$ cat config.mk
export PLATFORM = ihp-sg13g2
export DESIGN_NAME = disp_stream_arbiter
export DESIGN_NICKNAME = d
export VERILOG_FILES = /design/src/rtl/disp_stream_arbiter.sv
export SDC_FILE = /design/constraint.sdc
export NUM_CORES = 1
export LEC_CHECK = 0
export BUFFER_PORTS_ARGS = -buffer_cell sg13g2_buf_4
export CORE_MARGIN = 25
export CORE_UTILIZATION = 51
export CTS_BUF_LIST = sg13g2_buf_4 sg13g2_buf_8
export DETAILED_ROUTE_END_ITERATION = 12
export GPL_ROUTABILITY_DRIVEN = 0
export PLACE_DENSITY_LB_ADDON = 0.25
export SETUP_SLACK_MARGIN = 0.2
export SLEW_MARGIN = 40
export SYNTH_ARGS = -nofsm -noshare
export SYNTH_HDL_FRONTEND = slang
export SYNTH_SLANG_ARGS = --single-unit
export TNS_END_PERCENT = 20
$ cat constraint.sdc
create_clock -name clk -period 1.9 [get_ports clk]
set_clock_uncertainty 0.05 [all_clocks]
set_input_delay 0.095 -clock clk [delete_from_list [all_inputs] [get_ports clk]]
set_output_delay 0.095 -clock clk [all_outputs]
set_load 0.05 [all_outputs]
$ cat src/rtl/disp_stream_arbiter.sv
`default_nettype none
// ============================================================================
// Module      : disp_stream_arbiter
// Description : Shares one disparity/confidence sink between two decimated
//               pixel streams (left- and right-referenced disparity maps).
//               Grants a whole output row (DEC_FRAME_WIDTH words) at a time.
//               Grants alternate round-robin when both sources are waiting.
//               Each output word carries source, start-of-frame and
//               end-of-line tags.
//
// Ports       : clk, reset          - clock, asynchronous active-high reset
//               in0_* / in1_*       - source word {disp, conf}, valid, ready
//               out_data/out_src    - registered output word and its source
//               out_sof/out_eol     - first word of row 0 / last word of a row
//               out_valid/out_ready - output handshake
//               stall0_cnt/stall1_cnt (DISP_ARB_STATS_EN only) - saturating
//               counts of cycles a source was valid but not accepted
//
// Build option: define DISP_ARB_STATS_EN to add the stall counters.
//
// Revision    : 1.0 - initial release
// ============================================================================
module disp_stream_arbiter #(
    parameter int DISP_BITS        = 5,
    parameter int DEC_FRAME_WIDTH  = 240,
    parameter int DEC_FRAME_HEIGHT = 180
) (
    input  logic                 clk,
    input  logic                 reset,
    input  logic [DISP_BITS+7:0] in0_data,
    input  logic                 in0_valid,
    output logic                 in0_ready,
    input  logic [DISP_BITS+7:0] in1_data,
    input  logic                 in1_valid,
    output logic                 in1_ready,
    output logic [DISP_BITS+7:0] out_data,
    output logic                 out_src,
    output logic                 out_sof,
    output logic                 out_eol,
    output logic                 out_valid,
    input  logic                 out_ready
`ifdef DISP_ARB_STATS_EN
    ,
    output logic [15:0]          stall0_cnt,
    output logic [15:0]          stall1_cnt
`endif
);

    localparam int WCW = (DEC_FRAME_WIDTH  > 1) ? $clog2(DEC_FRAME_WIDTH)  : 1;
    localparam int RCW = (DEC_FRAME_HEIGHT > 1) ? $clog2(DEC_FRAME_HEIGHT) : 1;
    localparam logic [WCW-1:0] WORD_LAST = WCW'(DEC_FRAME_WIDTH - 1);
    localparam logic [RCW-1:0] ROW_LAST  = RCW'(DEC_FRAME_HEIGHT - 1);

    typedef enum logic [0:0] {
        IDLE  = 1'b0,
        BURST = 1'b1
    } state_t;

    state_t               state;
    state_t               state_nxt;
    logic                 grant;
    logic                 grant_nxt;
    logic                 last_grant;
    logic [WCW-1:0]       word_cnt;
    logic [RCW-1:0]       row_cnt0;
    logic [RCW-1:0]       row_cnt1;
    logic                 out_free;
    logic                 xfer0;
    logic                 xfer1;
    logic                 xfer;
    logic                 row_done;
    logic [DISP_BITS+7:0] sel_data;
    logic [RCW-1:0]       sel_row;

    // The output register can take a new word when empty or being drained.
    assign out_free  = !out_valid || out_ready;
    assign in0_ready = (state == BURST) && !grant && out_free;
    assign in1_ready = (state == BURST) &&  grant && out_free;
    assign xfer0     = in0_valid && in0_ready;
    assign xfer1     = in1_valid && in1_ready;
    assign xfer      = xfer0 || xfer1;
    assign row_done  = xfer && (word_cnt == WORD_LAST);
    assign sel_data  = grant ? in1_data : in0_data;
    assign sel_row   = grant ? row_cnt1 : row_cnt0;

    // Next-state: grant is decided only in IDLE and then held for a full
    // row, regardless of input bubbles from the granted source.
    always_comb begin
        state_nxt = state;
        grant_nxt = grant;
        case (state)
            IDLE: begin
                if (in0_valid && in1_valid) begin
                    grant_nxt = !last_grant;
                    state_nxt = BURST;
                end else if (in0_valid) begin
                    grant_nxt = 1'b0;
                    state_nxt = BURST;
                end else if (in1_valid) begin
                    grant_nxt = 1'b1;
                    state_nxt = BURST;
                end
            end
            BURST: begin
                if (row_done) begin
                    state_nxt = IDLE;
                end
            end
            default: state_nxt = IDLE;
        endcase
    end

    // last_grant resets to 1 so that source 0 wins the first contention.
    always_ff @(posedge clk or posedge reset) begin
        if (reset) begin
            state      <= IDLE;
            grant      <= 1'b0;
            last_grant <= 1'b1;
        end else begin
            state <= state_nxt;
            grant <= grant_nxt;
            if (row_done) begin
                last_grant <= grant;
            end
        end
    end

    // Word counter is shared (rows are never split); row counters are per
    // source because each source walks its own frame.
    always_ff @(posedge clk or posedge reset) begin
        if (reset) begin
            word_cnt <= '0;
            row_cnt0 <= '0;
            row_cnt1 <= '0;
        end else if (xfer) begin
            if (row_done) begin
                word_cnt <= '0;
                if (grant) begin
                    row_cnt1 <= (row_cnt1 == ROW_LAST) ? '0 : row_cnt1 + 1'b1;
                end else begin
                    row_cnt0 <= (row_cnt0 == ROW_LAST) ? '0 : row_cnt0 + 1'b1;
                end
            end else begin
                word_cnt <= word_cnt + 1'b1;
            end
        end
    end

    always_ff @(posedge clk or posedge reset) begin
        if (reset) begin
            out_data  <= '0;
            out_src   <= 1'b0;
            out_sof   <= 1'b0;
            out_eol   <= 1'b0;
            out_valid <= 1'b0;
        end else if (xfer) begin
            out_data  <= sel_data;
            out_src   <= grant;
            out_sof   <= (word_cnt == '0) && (sel_row == '0);
            out_eol   <= (word_cnt == WORD_LAST);
            out_valid <= 1'b1;
        end else if (out_ready) begin
            out_valid <= 1'b0;
        end
    end

`ifdef DISP_ARB_STATS_EN
    logic [1:0]  src_valid;
    logic [1:0]  src_ready;
    logic [15:0] stall_cnt [2];

    assign src_valid = {in1_valid, in0_valid};
    assign src_ready = {in1_ready, in0_ready};

    for (genvar k = 0; k < 2; k++) begin : g_stall
        always_ff @(posedge clk or posedge reset) begin
            if (reset) begin
                stall_cnt[k] <= '0;
            end else if (src_valid[k] && !src_ready[k] &&
                         (stall_cnt[k] != 16'hFFFF)) begin
                stall_cnt[k] <= stall_cnt[k] + 16'd1;
            end
        end
    end

    assign stall0_cnt = stall_cnt[0];
    assign stall1_cnt = stall_cnt[1];
`endif

endmodule
`default_nettype wire

$ cat ihp-sg13g2_excerpts/config.mk
# Some lines of ihp-sg13g2/config.mk
# The design's config.mk overrides what is set with ?=.
export DONT_USE_CELLS += \
sg13g2_lgcp_1 \
sg13g2_sighold \
sg13g2_slgcp_1 \
sg13g2_dfrbp_2
export CORE_MARGIN ?= 17.5
export PLACE_DENSITY ?= 0.65
export MIN_ROUTING_LAYER    ?= Metal2
export MAX_ROUTING_LAYER    ?= Metal5
$ cat ihp-sg13g2_excerpts/tech.lef
# Some lines of ihp-sg13g2/lef/sg13g2_tech.lef
LAYER Metal2
  TYPE ROUTING ;
  DIRECTION VERTICAL ;
  PITCH 0.48 ;
  WIDTH 0.20 ;
END Metal2
LAYER Metal3
  TYPE ROUTING ;
  DIRECTION HORIZONTAL ;
  PITCH 0.42 ;
  WIDTH 0.20 ;
END Metal3
LAYER Metal4
  TYPE ROUTING ;
  DIRECTION VERTICAL ;
  PITCH 0.48 ;
  WIDTH 0.20 ;
END Metal4
LAYER Metal5
  TYPE ROUTING ;
  DIRECTION HORIZONTAL ;
  PITCH 0.42 ;
  WIDTH 0.20 ;
END Metal5
# Some lines of ihp-sg13g2/lef/sg13g2_stdcell.lef
SITE CoreSite
  CLASS CORE ;
  SIZE 0.48 BY 3.78 ;
END CoreSite
$ cat ihp-sg13g2_excerpts/setRC.tcl
# Some lines of ihp-sg13g2/setRC.tcl
# Resistance in kohm and capacitance in pF, per um of wire. Final timing uses extracted values instead.
set_layer_rc -layer Metal2 -resistance 2.53519E-03 -capacitance 1.69121E-04
set_layer_rc -layer Metal3 -resistance 1.54329E-03 -capacitance 1.82832E-04
set_layer_rc -layer Metal4 -resistance 6.31424E-04 -capacitance 1.66454E-04
set_layer_rc -layer Metal5 -resistance 6.84051E-04 -capacitance 8.57431E-05
set_wire_rc -signal -resistance 2.07259E-03 -capacitance 1.73072E-04
set_wire_rc -clock -resistance 2.48603E-03 -capacitance 1.44812E-04
$ cat ihp-sg13g2_excerpts/cells.lib
/* An excerpt, not the whole library; the values are those that the flow read. Cells: for some kinds
   of gate, the type with the most instances after synthesis (run 1). Some cells of the worst setup
   path after layout (run 1) are included. Some of that path's arcs have their delay table, with
   only the index points near the path's slews and loads. Where several tables fit an arc's edges,
   the slowest sets its delay; tables that set no delay on this path are left out. The other tables
   are samples, cut to their first index points. Everything else is left out. */
/* ihp-sg13g2/lib/sg13g2_stdcell_typ_1p20V_25C.lib */
library (sg13g2_stdcell_typ_1p20V_25C) {
  delay_model : table_lookup;
  capacitive_load_unit (1,pf);
  leakage_power_unit : "1pW";
  time_unit : "1ns";
  voltage_unit : "1V";
  input_threshold_pct_fall : 50;
  input_threshold_pct_rise : 50;
  nom_temperature : 25;
  nom_voltage : 1.2;
  output_threshold_pct_fall : 50;
  output_threshold_pct_rise : 50;
  slew_lower_threshold_pct_fall : 20;
  slew_lower_threshold_pct_rise : 20;
  slew_upper_threshold_pct_fall : 80;
  slew_upper_threshold_pct_rise : 80;
  operating_conditions (sg13g2_stdcell_typ_1p20V_25C) {
    process : 1;
    temperature : 25;
    voltage : 1.2;
  }
  lu_table_template (TIMING_DELAY_7x7ds1) {
    variable_1 : input_net_transition;
    variable_2 : total_output_net_capacitance;
  }
  power_lut_template (passive_POWER_7x1ds1) {
    variable_1 : input_transition_time;
  }
  cell (sg13g2_a21oi_1) {
    area : 9.072;
    cell_leakage_power : 114.477;
    pin (Y) {
      direction : "output";
      function : "!((A1*A2)+B1)";
    }
    pin (A1) {
      direction : "input";
      capacitance : 0.00301392;
    }
    pin (A2) {
      direction : "input";
      capacitance : 0.00304949;
    }
    pin (B1) {
      direction : "input";
      capacitance : 0.00287829;
    }
  }
  cell (sg13g2_and2_1) {
    area : 9.072;
    cell_leakage_power : 137.61;
    pin (X) {
      direction : "output";
      function : "(A*B)";
    }
    pin (A) {
      direction : "input";
      capacitance : 0.00254256;
    }
    pin (B) {
      direction : "input";
      capacitance : 0.00253612;
    }
  }
  cell (sg13g2_and4_1) {
    area : 14.5152;
    pin (X) {
      direction : "output";
      function : "(A*B*C*D)";
      timing () {
        related_pin : "B";
        timing_sense : positive_unate;
        timing_type : combinational;
        cell_rise (TIMING_DELAY_7x7ds1) {
          index_1 ("0.0186, 0.0966, 0.174, 0.3294");
          index_2 ("0.001, 0.0234, 0.039");
          values ( \
            "0.127583, 0.210797, 0.255763", \
            "0.157046, 0.240545, 0.285983", \
            "0.18056, 0.26552, 0.311143", \
            "0.217087, 0.304998, 0.350972" \
          );
        }
      }
    }
    pin (A) {
      direction : "input";
      capacitance : 0.00236977;
    }
    pin (B) {
      direction : "input";
      capacitance : 0.00249579;
    }
    pin (C) {
      direction : "input";
      capacitance : 0.00249119;
    }
    pin (D) {
      direction : "input";
      capacitance : 0.00249915;
    }
  }
  cell (sg13g2_dfrbpq_1) {
    area : 48.9888;
    cell_leakage_power : 510.516;
    pin (Q) {
      direction : "output";
      function : "IQ";
      timing () {
        related_pin : "CLK";
        timing_sense : non_unate;
        timing_type : rising_edge;
        cell_rise (TIMING_DELAY_7x7ds1) {
          index_1 ("0.0186, 0.0966");
          index_2 ("0.0234, 0.039");
          values ( \
            "0.221556, 0.264872", \
            "0.259702, 0.303134" \
          );
        }
      }
    }
    pin (CLK) {
      direction : "input";
      capacitance : 0.00276968;
      internal_power () {
        rise_power (passive_POWER_7x1ds1) {
          index_1 ("0.0186, 0.0966, 0.174");
          values ( \
            "0.0110468, 0.0106605, 0.0106869" \
          );
        }
      }
    }
    pin (D) {
      direction : "input";
      capacitance : 0.00141962;
    }
    pin (RESET_B) {
      direction : "input";
      capacitance : 0.00508666;
    }
    ff (IQ,IQN) {
      clear : "RESET_B'";
      clocked_on : "CLK";
      next_state : "D";
    }
  }
  cell (sg13g2_nand2_1) {
    area : 7.2576;
    cell_leakage_power : 81.2456;
    pin (Y) {
      direction : "output";
      function : "!(A*B)";
    }
    pin (A) {
      direction : "input";
      capacitance : 0.00288593;
    }
    pin (B) {
      direction : "input";
      capacitance : 0.00297812;
    }
  }
  cell (sg13g2_nor2_1) {
    area : 7.2576;
    cell_leakage_power : 82.9235;
    pin (Y) {
      direction : "output";
      function : "!(A+B)";
    }
    pin (A) {
      direction : "input";
      capacitance : 0.00304068;
    }
    pin (B) {
      direction : "input";
      capacitance : 0.00291906;
    }
  }
  cell (sg13g2_nor3_2) {
    area : 16.3296;
    pin (Y) {
      direction : "output";
      function : "!(A+B+C)";
      timing () {
        related_pin : "C";
        timing_sense : negative_unate;
        timing_type : combinational;
        cell_rise (TIMING_DELAY_7x7ds1) {
          index_1 ("0.3294, 0.6408");
          index_2 ("0.001, 0.0468");
          values ( \
            "0.103388, 0.372808", \
            "0.131708, 0.469908" \
          );
        }
      }
    }
    pin (A) {
      direction : "input";
      capacitance : 0.00575969;
    }
    pin (B) {
      direction : "input";
      capacitance : 0.0057518;
    }
    pin (C) {
      direction : "input";
      capacitance : 0.00557185;
    }
  }
  cell (sg13g2_xnor2_1) {
    area : 14.5152;
    pin (Y) {
      direction : "output";
      function : "!(A^B)";
      timing () {
        related_pin : "B";
        timing_sense : positive_unate;
        timing_type : combinational;
        when : "A";
        cell_fall (TIMING_DELAY_7x7ds1) {
          index_1 ("0.0966, 0.174, 0.3294");
          index_2 ("0.001, 0.0234");
          values ( \
            "0.103958, 0.197621", \
            "0.124748, 0.219568", \
            "0.154555, 0.252014" \
          );
        }
      }
    }
    pin (A) {
      direction : "input";
      capacitance : 0.00562179;
    }
    pin (B) {
      direction : "input";
      capacitance : 0.00508831;
    }
  }
}
The excerpt's cells in the synthesized netlist (run 1):

Instances and area
* dfrbpq_1: number 44, total area 2155.5 µm²
* a21oi_1: number 33, total area 299.4 µm²
* nor2_1: number 25, total area 181.4 µm²
* nand2_1: number 21, total area 152.4 µm²
* and2_1: number 18, total area 163.3 µm²
* xnor2_1: number 11, total area 159.7 µm²
* and4_1: number 4, total area 58.1 µm²
* nor3_2: number 2, total area 32.7 µm²
* types not in the excerpt (19): number 79, total area 771.1 µm²
* all cells: number 237, total area 3973.5 µm²

Slew, load and delay along the final worst setup path (run 1):

With extracted wires. A load is pins plus wire; the timer also models wire resistance, so a delay can differ from the table's value at that load.

* path kind: flip-flop to flip-flop
* clock arrival at the launching flip-flop: 0.2261 ns

Arcs
* dfrbpq_1: pins CLK to Q, edge in and out rise to rise, input wire delay 0.0000 ns, input transition 0.0438 ns, fanout 5, load 0.0270 pF, cell delay 0.2438 ns
* and4_1: pins B to X, edge in and out rise to rise, input wire delay 0.0003 ns, input transition 0.1154 ns, fanout 2, load 0.0091 pF, cell delay 0.1932 ns
* nand4_1: pins C to Y, edge in and out rise to fall, input wire delay 0.0001 ns, input transition 0.0612 ns, fanout 6, load 0.0374 pF, cell delay 0.3829 ns
* nor3_2: pins C to Y, edge in and out fall to rise, input wire delay 0.0004 ns, input transition 0.4257 ns, fanout 6, load 0.0292 pF, cell delay 0.2911 ns
* nand4_1: pins D to Y, edge in and out rise to fall, input wire delay 0.0003 ns, input transition 0.2668 ns, fanout 1, load 0.0058 pF, cell delay 0.1836 ns
* xnor2_1: pins B to Y, edge in and out fall to fall, input wire delay 0.0000 ns, input transition 0.1153 ns, fanout 1, load 0.0032 pF, cell delay 0.1182 ns

* data arrival time: 1.6400 ns
* required time: 1.9572 ns
* slack: 0.3172 ns

==> impl_metrics.csv, run 1 <==
group,metric,value,unit
status,status,"completed",
synthesis,post-synth-top-count-cell,"dfrbpq_1",
global_route,antenna_found_initial,0,
clock_tree,clock_latency,230,ps
job,drv_cap,0,
worst_hold_path,hold_depth,3,
synthesis,ys_seq_elements,44,
synthesis,synth_area_leaders,"dfrbpq_1 54%, a21oi_1 7.5%, nor2_1 4.6%",
clock_tree,clockBufferDepth,2,
global_route,grt_max_degree,9,
die,die_y,138,µm
timing,grt_setup_unrepaired,"false",
routing,drcViolationCount,0,
routing,first_pass_iters,4,
global_route,track_usage,5.63,%
clock_tree,cts_resized,0,
routing,viasPerCell,6.05,
finish,multiInputGateArea,0.00170,mm²
timing,tightest_slew,426,ps
worst_setup_path,endpoint_kind,"flip-flop",
finish,nFillCells,364,
clock_tree,path_clk_slew,40,ps
global_route,first_global_vias,1917,
clock_tree,cts_tree,"done",
timing,timing.final.crit_share,83.3,%
die,dieWidth,138,µm
synthesis,synth_cells,237,
worst_hold_path,hp-class,"input pin to flip-flop",
clock_tree,root_buffer,"buf_4",
die,row_count,22,
worst_setup_path,required,1960,ps
routing,vias,1844,
worst_setup_path,start_kind,"flip-flop",
timing,tns,0,ps
die,dieArea,0.0191,mm²
timing,finalCriticalPeriod,1580,ps
finish,antennaDiodeCount,0,
finish,postLayoutCoreUtil,67.2,%
finish,final_nets,334,
timing,hold_viol,0,
synthesis,synth_warnings,1,
die,initial_core_util,54.7,%
routing,avgRoutedWirePerCell,25.2,µm
clock_tree,htreeDepth,3,
place,numPortBuffers,49,
timing,timing.fmax,632,MHz
global_route,grt-ovfl-total,0,
finish,regArea,0.00216,mm²
routing,first_iter_violations,143,
synthesis,synth_common_cells,"44 x dfrbpq_1, 33 x a21oi_1, 25 x nor2_1",
synthesis,ys_seq_area_share,54.2,%
synthesis,synth-main-ff-cell,"dfrbpq_1",
pwr,power_density,482,mW/mm²
synthesis,synth.top_cell.area_share,54.2,%
synthesis,syn_area,0.00397,mm²
timing,drv_fanout,0,
synthesis,synth.distinct_cells,27,
finish,drive_above_1_share,20.7,%
worst_setup_path,crit_type,"flip-flop to flip-flop",
synthesis,synth_top_cell_by_area,"dfrbpq_1",
timing,setup_viol,0,
worst_setup_path,reg2reg_depth,5,
synthesis,synth.net_count,268,
die,coreArea,0.00726,mm²
synthesis,postSynthAreaPerCell,16.8,µm²
timing,maxSlewViolCount,0,
worst_setup_path,path_max_fanout,6,
clock_tree,cts_setup_buffers,0,
timing,slew_headroom,83.0,%
place,dp_hpwl,6.17,mm
clock_tree,cts_buffers,9,
global_route,grt_pass1_wl,12.2,mm
pwr,ir_drop,4.08,mV
finish,area_delta_synth_final,22.8,%
routing,antenna_left,0,
die,ios,50,
clock_tree,clkSinkCount,44,
routing,drt-total-wl,7.70,mm
clock_tree,hold_buffers,0,
worst_setup_path,worstPathArrival,1640,ps
die,taps,0,
pwr,p_leak,0.177,µW
pwr,total_power,2350,µW
metrics by stage:
stage	instances	area (µm²)	hold WS [ps]	worst slack [ps]
global placement	292	4730	234	454
floorplan	237	3970	153	620
global route	305	4880	2.35	242
CTS	305	4880	10.0	347
finish	305	4880	20.8	317
detailed placement	292	4730	241	370
layout make-up:
| class | count | share of cell area (%) |
|---|---|---|
| Clock inverter | 4 | 0.446 |
| Timing Repair Buffer | 64 | 16.8 |
| Multi-Input combinational cell | 175 | 34.9 |
| Clock buffer | 9 | 2.68 |
| Inverter | 9 | 1.00 |
| Sequential cell | 44 | 44.2 |
cell families after synthesis:
group           count (synthesis)  synth area share [%]
compound gates                 51                  12.1
xor+xnor                       12                  4.38
buf+inv                        18                  2.92
flops                          44                  54.2
mux                             3                  1.37
simple gates                  109                  25.0
report_power, final:
group	total (µW)	internal, µW	switching (µW)
clock	383	180	202
combinational	458	187	271
sequential	1510	1430	85.3
total	2350	1790	558
worst max-delay path, cell delays in order (launching register included):
cell      delay [ps]
dfrbpq_1         240
and4_1           190
nand4_1          380
nor3_2           290
nand4_1          180
xnor2_1          120
routing by layer:
layer / track usage [%] / vias to the layer above / routed length (µm) / share of wire [%]
Metal1: - / 991 / - / -
Metal2: 13.7 / 823 / 3970 / 52
Metal3: 9.27 / 30 / 3610 / 47
Metal4: 0 / 0 / 111 / 1.4
Metal5: 0 / - / 0 / 0
state kept, by name, indices dropped and copies added (netlist names):
| name | count |
|---|---|
| out_data | 13 |
| out_src | 1 |
| word_cnt | 8 |
| row_cnt0 | 8 |
| out_eol | 1 |
| row_cnt1 | 8 |
| out_sof | 1 |
| grant | 1 |
| state | 1 |
| last_grant | 1 |
| out_valid | 1 |
placed cells by master, fill, tap and decap left out, types with 2 or more instances in the layout:
cell      count
a21o_1        3
a21oi_1      33
and2_1       18
and3_1        2
and4_1        4
buf_1        15
buf_4        58
dfrbpq_1     44
inv_1        13
mux2_1        3
nand2_1      21
nand2b_1      6
nand3_1       5
nand4_1      10
nor2_1       25
nor3_1        6
nor3_2        2
nor4_1        5
o21ai_1      13
or3_2         2
xnor2_1      11
path summary, 6_finish.rpt:
kind                        startpoint           end  slack [ps]
min in group asynchronous        reset   out_data[1]         100
max in group asynchronous        reset  out_data[10]        1180
min reg2reg                row_cnt0[3]   row_cnt0[3]         250
min                          in1_valid         grant          20
max                        word_cnt[1]   row_cnt0[6]         320
max reg2reg                word_cnt[1]   row_cnt0[6]         320
No activity file was read; power rests on OpenSTA's default activity.
==> inputs of run 2 (changes only) <==
--- a/config.mk
+++ b/config.mk
@@ -5,6 +5,7 @@
 export SDC_FILE = /design/constraint.sdc
 export NUM_CORES = 1
 export LEC_CHECK = 0
+export ABC_AREA = 1
 export BUFFER_PORTS_ARGS = -buffer_cell sg13g2_buf_4
 export CORE_MARGIN = 25
 export CORE_UTILIZATION = 51
==> constraint.sdc (replaced) <==
create_clock -name clk -period 1.4 [get_ports clk]
set_clock_uncertainty 0.05 [all_clocks]
set_input_delay 0.07 -clock clk [delete_from_list [all_inputs] [get_ports clk]]
set_output_delay 0.07 -clock clk [all_outputs]
set_load 0.05 [all_outputs]
==> run 2 against run 1 <==
  * Sequential power is 47% higher
  * Utilization is 0.21 points lower
  * Setup slack worse by 67 ps
  * Sequential cell count stayed put
  * Critical path depth is 3 higher
  * Largest power group unchanged
==> impl_metrics.csv, run 2 <==
group,metric,value,unit
status,status,"completed",
timing,timing.fmax,869,MHz
die,dieArea,0.0196,mm²
worst_setup_path,worstPathArrival,1210,ps
synthesis,synth_compound_area_share,9.66,%
timing,setup_ws,250,ps
finish,antennaDiodeCount,0,
finish,regMostFlops,"out_data",
timing,grt_setup_unrepaired,"true",
synthesis,synth.distinct_cells,23,
synthesis,synth-simple-area-share,25.8,%
timing,hold_viol,0,
die,die_y,140,µm
routing,metal4_length,128,µm
routing,drt-total-wl,7.78,mm
synthesis,synth_xor_area_share,5.27,%
die,initial_core_util,53.2,%
clock_tree,htreeDepth,3,
worst_setup_path,crit_type,"input pin to flip-flop",
finish,drive_above_1_share,22.6,%
routing,wl_metal2,4.10,mm
synthesis,synth_area_leaders,"dfrbpq_1 52%, nand2_1 6.5%, o21ai_1 5.1%",
worst_setup_path,required,1460,ps
pwr,switching_share,29.0,%
clock_tree,cts_buffers,9,
global_route,grt_pass1_wl,12.2,mm
synthesis,ys_seq_elements,44,
global_route,grt-ovfl-total,0,
place,numPortBuffers,49,
finish,final_common_cell,"buf_4",
timing,finalCriticalPeriod,1150,ps
die,row_count,23,
routing,drcViolationCount,0,
timing,drv_fanout,0,
synthesis,synth_top_cell_by_area,"dfrbpq_1",
clock_tree,root_buffer,"buf_4",
finish,regArea,0.00216,mm²
finish,largest_reg_flops,13,
routing,wl_metal3,3.55,mm
synthesis,synth-main-ff-cell,"dfrbpq_1",
clock_tree,cts_tree,"done",
finish,mostFrequentLayoutCells,"60 x buf_4, 41 x dfrbpq_1, 36 x nand2_1",
pwr,p_leak,0.195,µW
worst_hold_path,hp-class,"input pin to flip-flop",
pwr,power_density,752,mW/mm²
timing,maxSlewViolCount,0,
die,taps,0,
global_route,antenna_found_initial,0,
worst_setup_path,endpoint_kind,"flip-flop",
timing,timing.final.crit_share,82.2,%
pwr,p_switching,1130,µW
place,dpl-instance-area,0.00484,mm²
finish,area_delta_synth_final,25.8,%
synthesis,syn_area,0.00413,mm²
global_route,grt_max_degree,9,
pwr,ir_drop,4.13,mV
routing,first_iter_violations,178,
pwr,pwr-share-comb,29.8,%
routing,avgRoutedWirePerCell,22.2,µm
synthesis,synth_comb_area_leader,"simple AND/OR/NAND/NOR gates",
finish,nFillCells,392,
pwr,p_int,2770,µW
routing,viasPerCell,5.57,
synthesis,postSynthAreaPerCell,15.6,µm²
place,place_ws,145,ps
timing,holdWs,11.5,ps
synthesis,ys_seq_area_share,52.2,%
synthesis,synth_common_cells,"44 x dfrbpq_1, 37 x nand2_1, 26 x nor2_1",
routing,antenna_left,0,
synthesis,synth_cells,264,
timing,slew_headroom,91.1,%
pwr,pwr-share-seq,56.8,%
job,drv_cap,0,
clock_tree,clock_latency,230,ps
finish,stdcell_area,0.00520,mm²
timing,setup_viol,0,
clock_tree,clkSinkCount,44,
finish,multiInputGateArea,0.00169,mm²
clock_tree,path_clk_slew,50,ps
synthesis,synth.net_count,295,
worst_setup_path,path_max_fanout,6,
global_route,first_global_vias,2001,
pwr,clkPwrFrac,13.4,%
global_route,track_usage,5.65,%
die,coreArea,0.00776,mm²
synthesis,post-synth-top-count-cell,"dfrbpq_1",
timing,tns,0,ps
synthesis,yosys-mux-area-fraction,0,%
routing,first_pass_iters,4,
timing,tightest_slew,224,ps
die,ios,50,
routing,vias,1951,
finish,final_nets,379,
place,dp_hpwl,6.19,mm
die,dieWidth,140,µm
worst_setup_path,start_kind,"input pin",
synthesis,synth.top_cell.area_share,52.2,%
clock_tree,clockBufferDepth,2,
synthesis,synth_warnings,1,
==> run 2: power by group through the flow <==
| stage | Combinational (µW) | Sequential, µW | Clock (µW) |
|---|---|---|---|
| 6_report | 1160 | 2220 | 525 |
| 5_1_grt | 1260 | 2240 | 585 |
| 4_1_cts | 1160 | 2200 | 536 |
| 3_5_place_dp | 1140 | 2230 | 0 |
| 3_3_place_gp | 1130 | 2210 | 0 |
| 2_1_floorplan | 445 | 2510 | 0 |
==> run 2: area by class of cell <==
cell class                      instances  share of cell area (%)
Clock buffer                            9                    2.51
Timing Repair Buffer                   82                    20.3
Multi-Input combinational cell        185                    32.4
Sequential cell                        44                    41.6
Inverter                               26                    2.79
Clock inverter                          4                   0.419
==> run 2: critical path, cell delays in order <==
cell	delay, ps
dlygate4sd3_1	350
buf_4	100
nand4_1	190
buf_1	120
nor2_2	130
buf_1	110
nand2b_1	60
xnor2_1	90
==> run 2: metrics by stage <==
stage          std cells  util [%]  total power, µW
2_1_floorplan        264         -             2950
3_5_place_dp         324      62.3             3370
6_report             350      66.9             3910
4_1_cts              341      64.8             3900
3_3_place_gp         324      62.3             3340
5_1_grt              350      66.9             4090
==> run 2: path summary, 6_finish.rpt <==
path / slack (ps) / start / cells after the start / endpoint
min in group asynchronous: 90 / reset / 2 / row_cnt1[6]
worst max-delay path: 250 / in1_valid / 8 / row_cnt1[3]
worst max register to register: 280 / word_cnt[7] / 8 / row_cnt1[3]
worst min register to register: 240 / row_cnt0[0] / 1 / row_cnt0[0]
worst min-delay path: 10 / in0_valid / 4 / grant
max in group asynchronous: 860 / reset / 4 / row_cnt0[5]
==> run 2: routing by layer <==
metal	up-vias	share of wire (%)	GRT usage, %
Metal2	860	53	14.3
Metal4	0	1.6	0.0473
Metal3	29	46	8.86
Metal1	1062	-	-
Metal5	-	0	0
==> run 2: kinds of logic after synthesis <==
kind of cell           count (synthesis)
XOR/XNOR                              15
AND/OR/NAND/NOR                      126
AO/OA/AOI/OAI                         44
flip-flops                            44
buffers and inverters                 35
==> run 2: what timing repair did <==
| item | 4_1_cts | 5_1_grt |
|---|---|---|
| resized for setup | 2 | 14 |
| setup buffers | 3 | 5 |
| hold endpoints to repair | 1 | 4 |
| setup endpoints to repair | 19 | 35 |
| pin swaps | 1 | 4 |
| hold buffers | 1 | 4 |
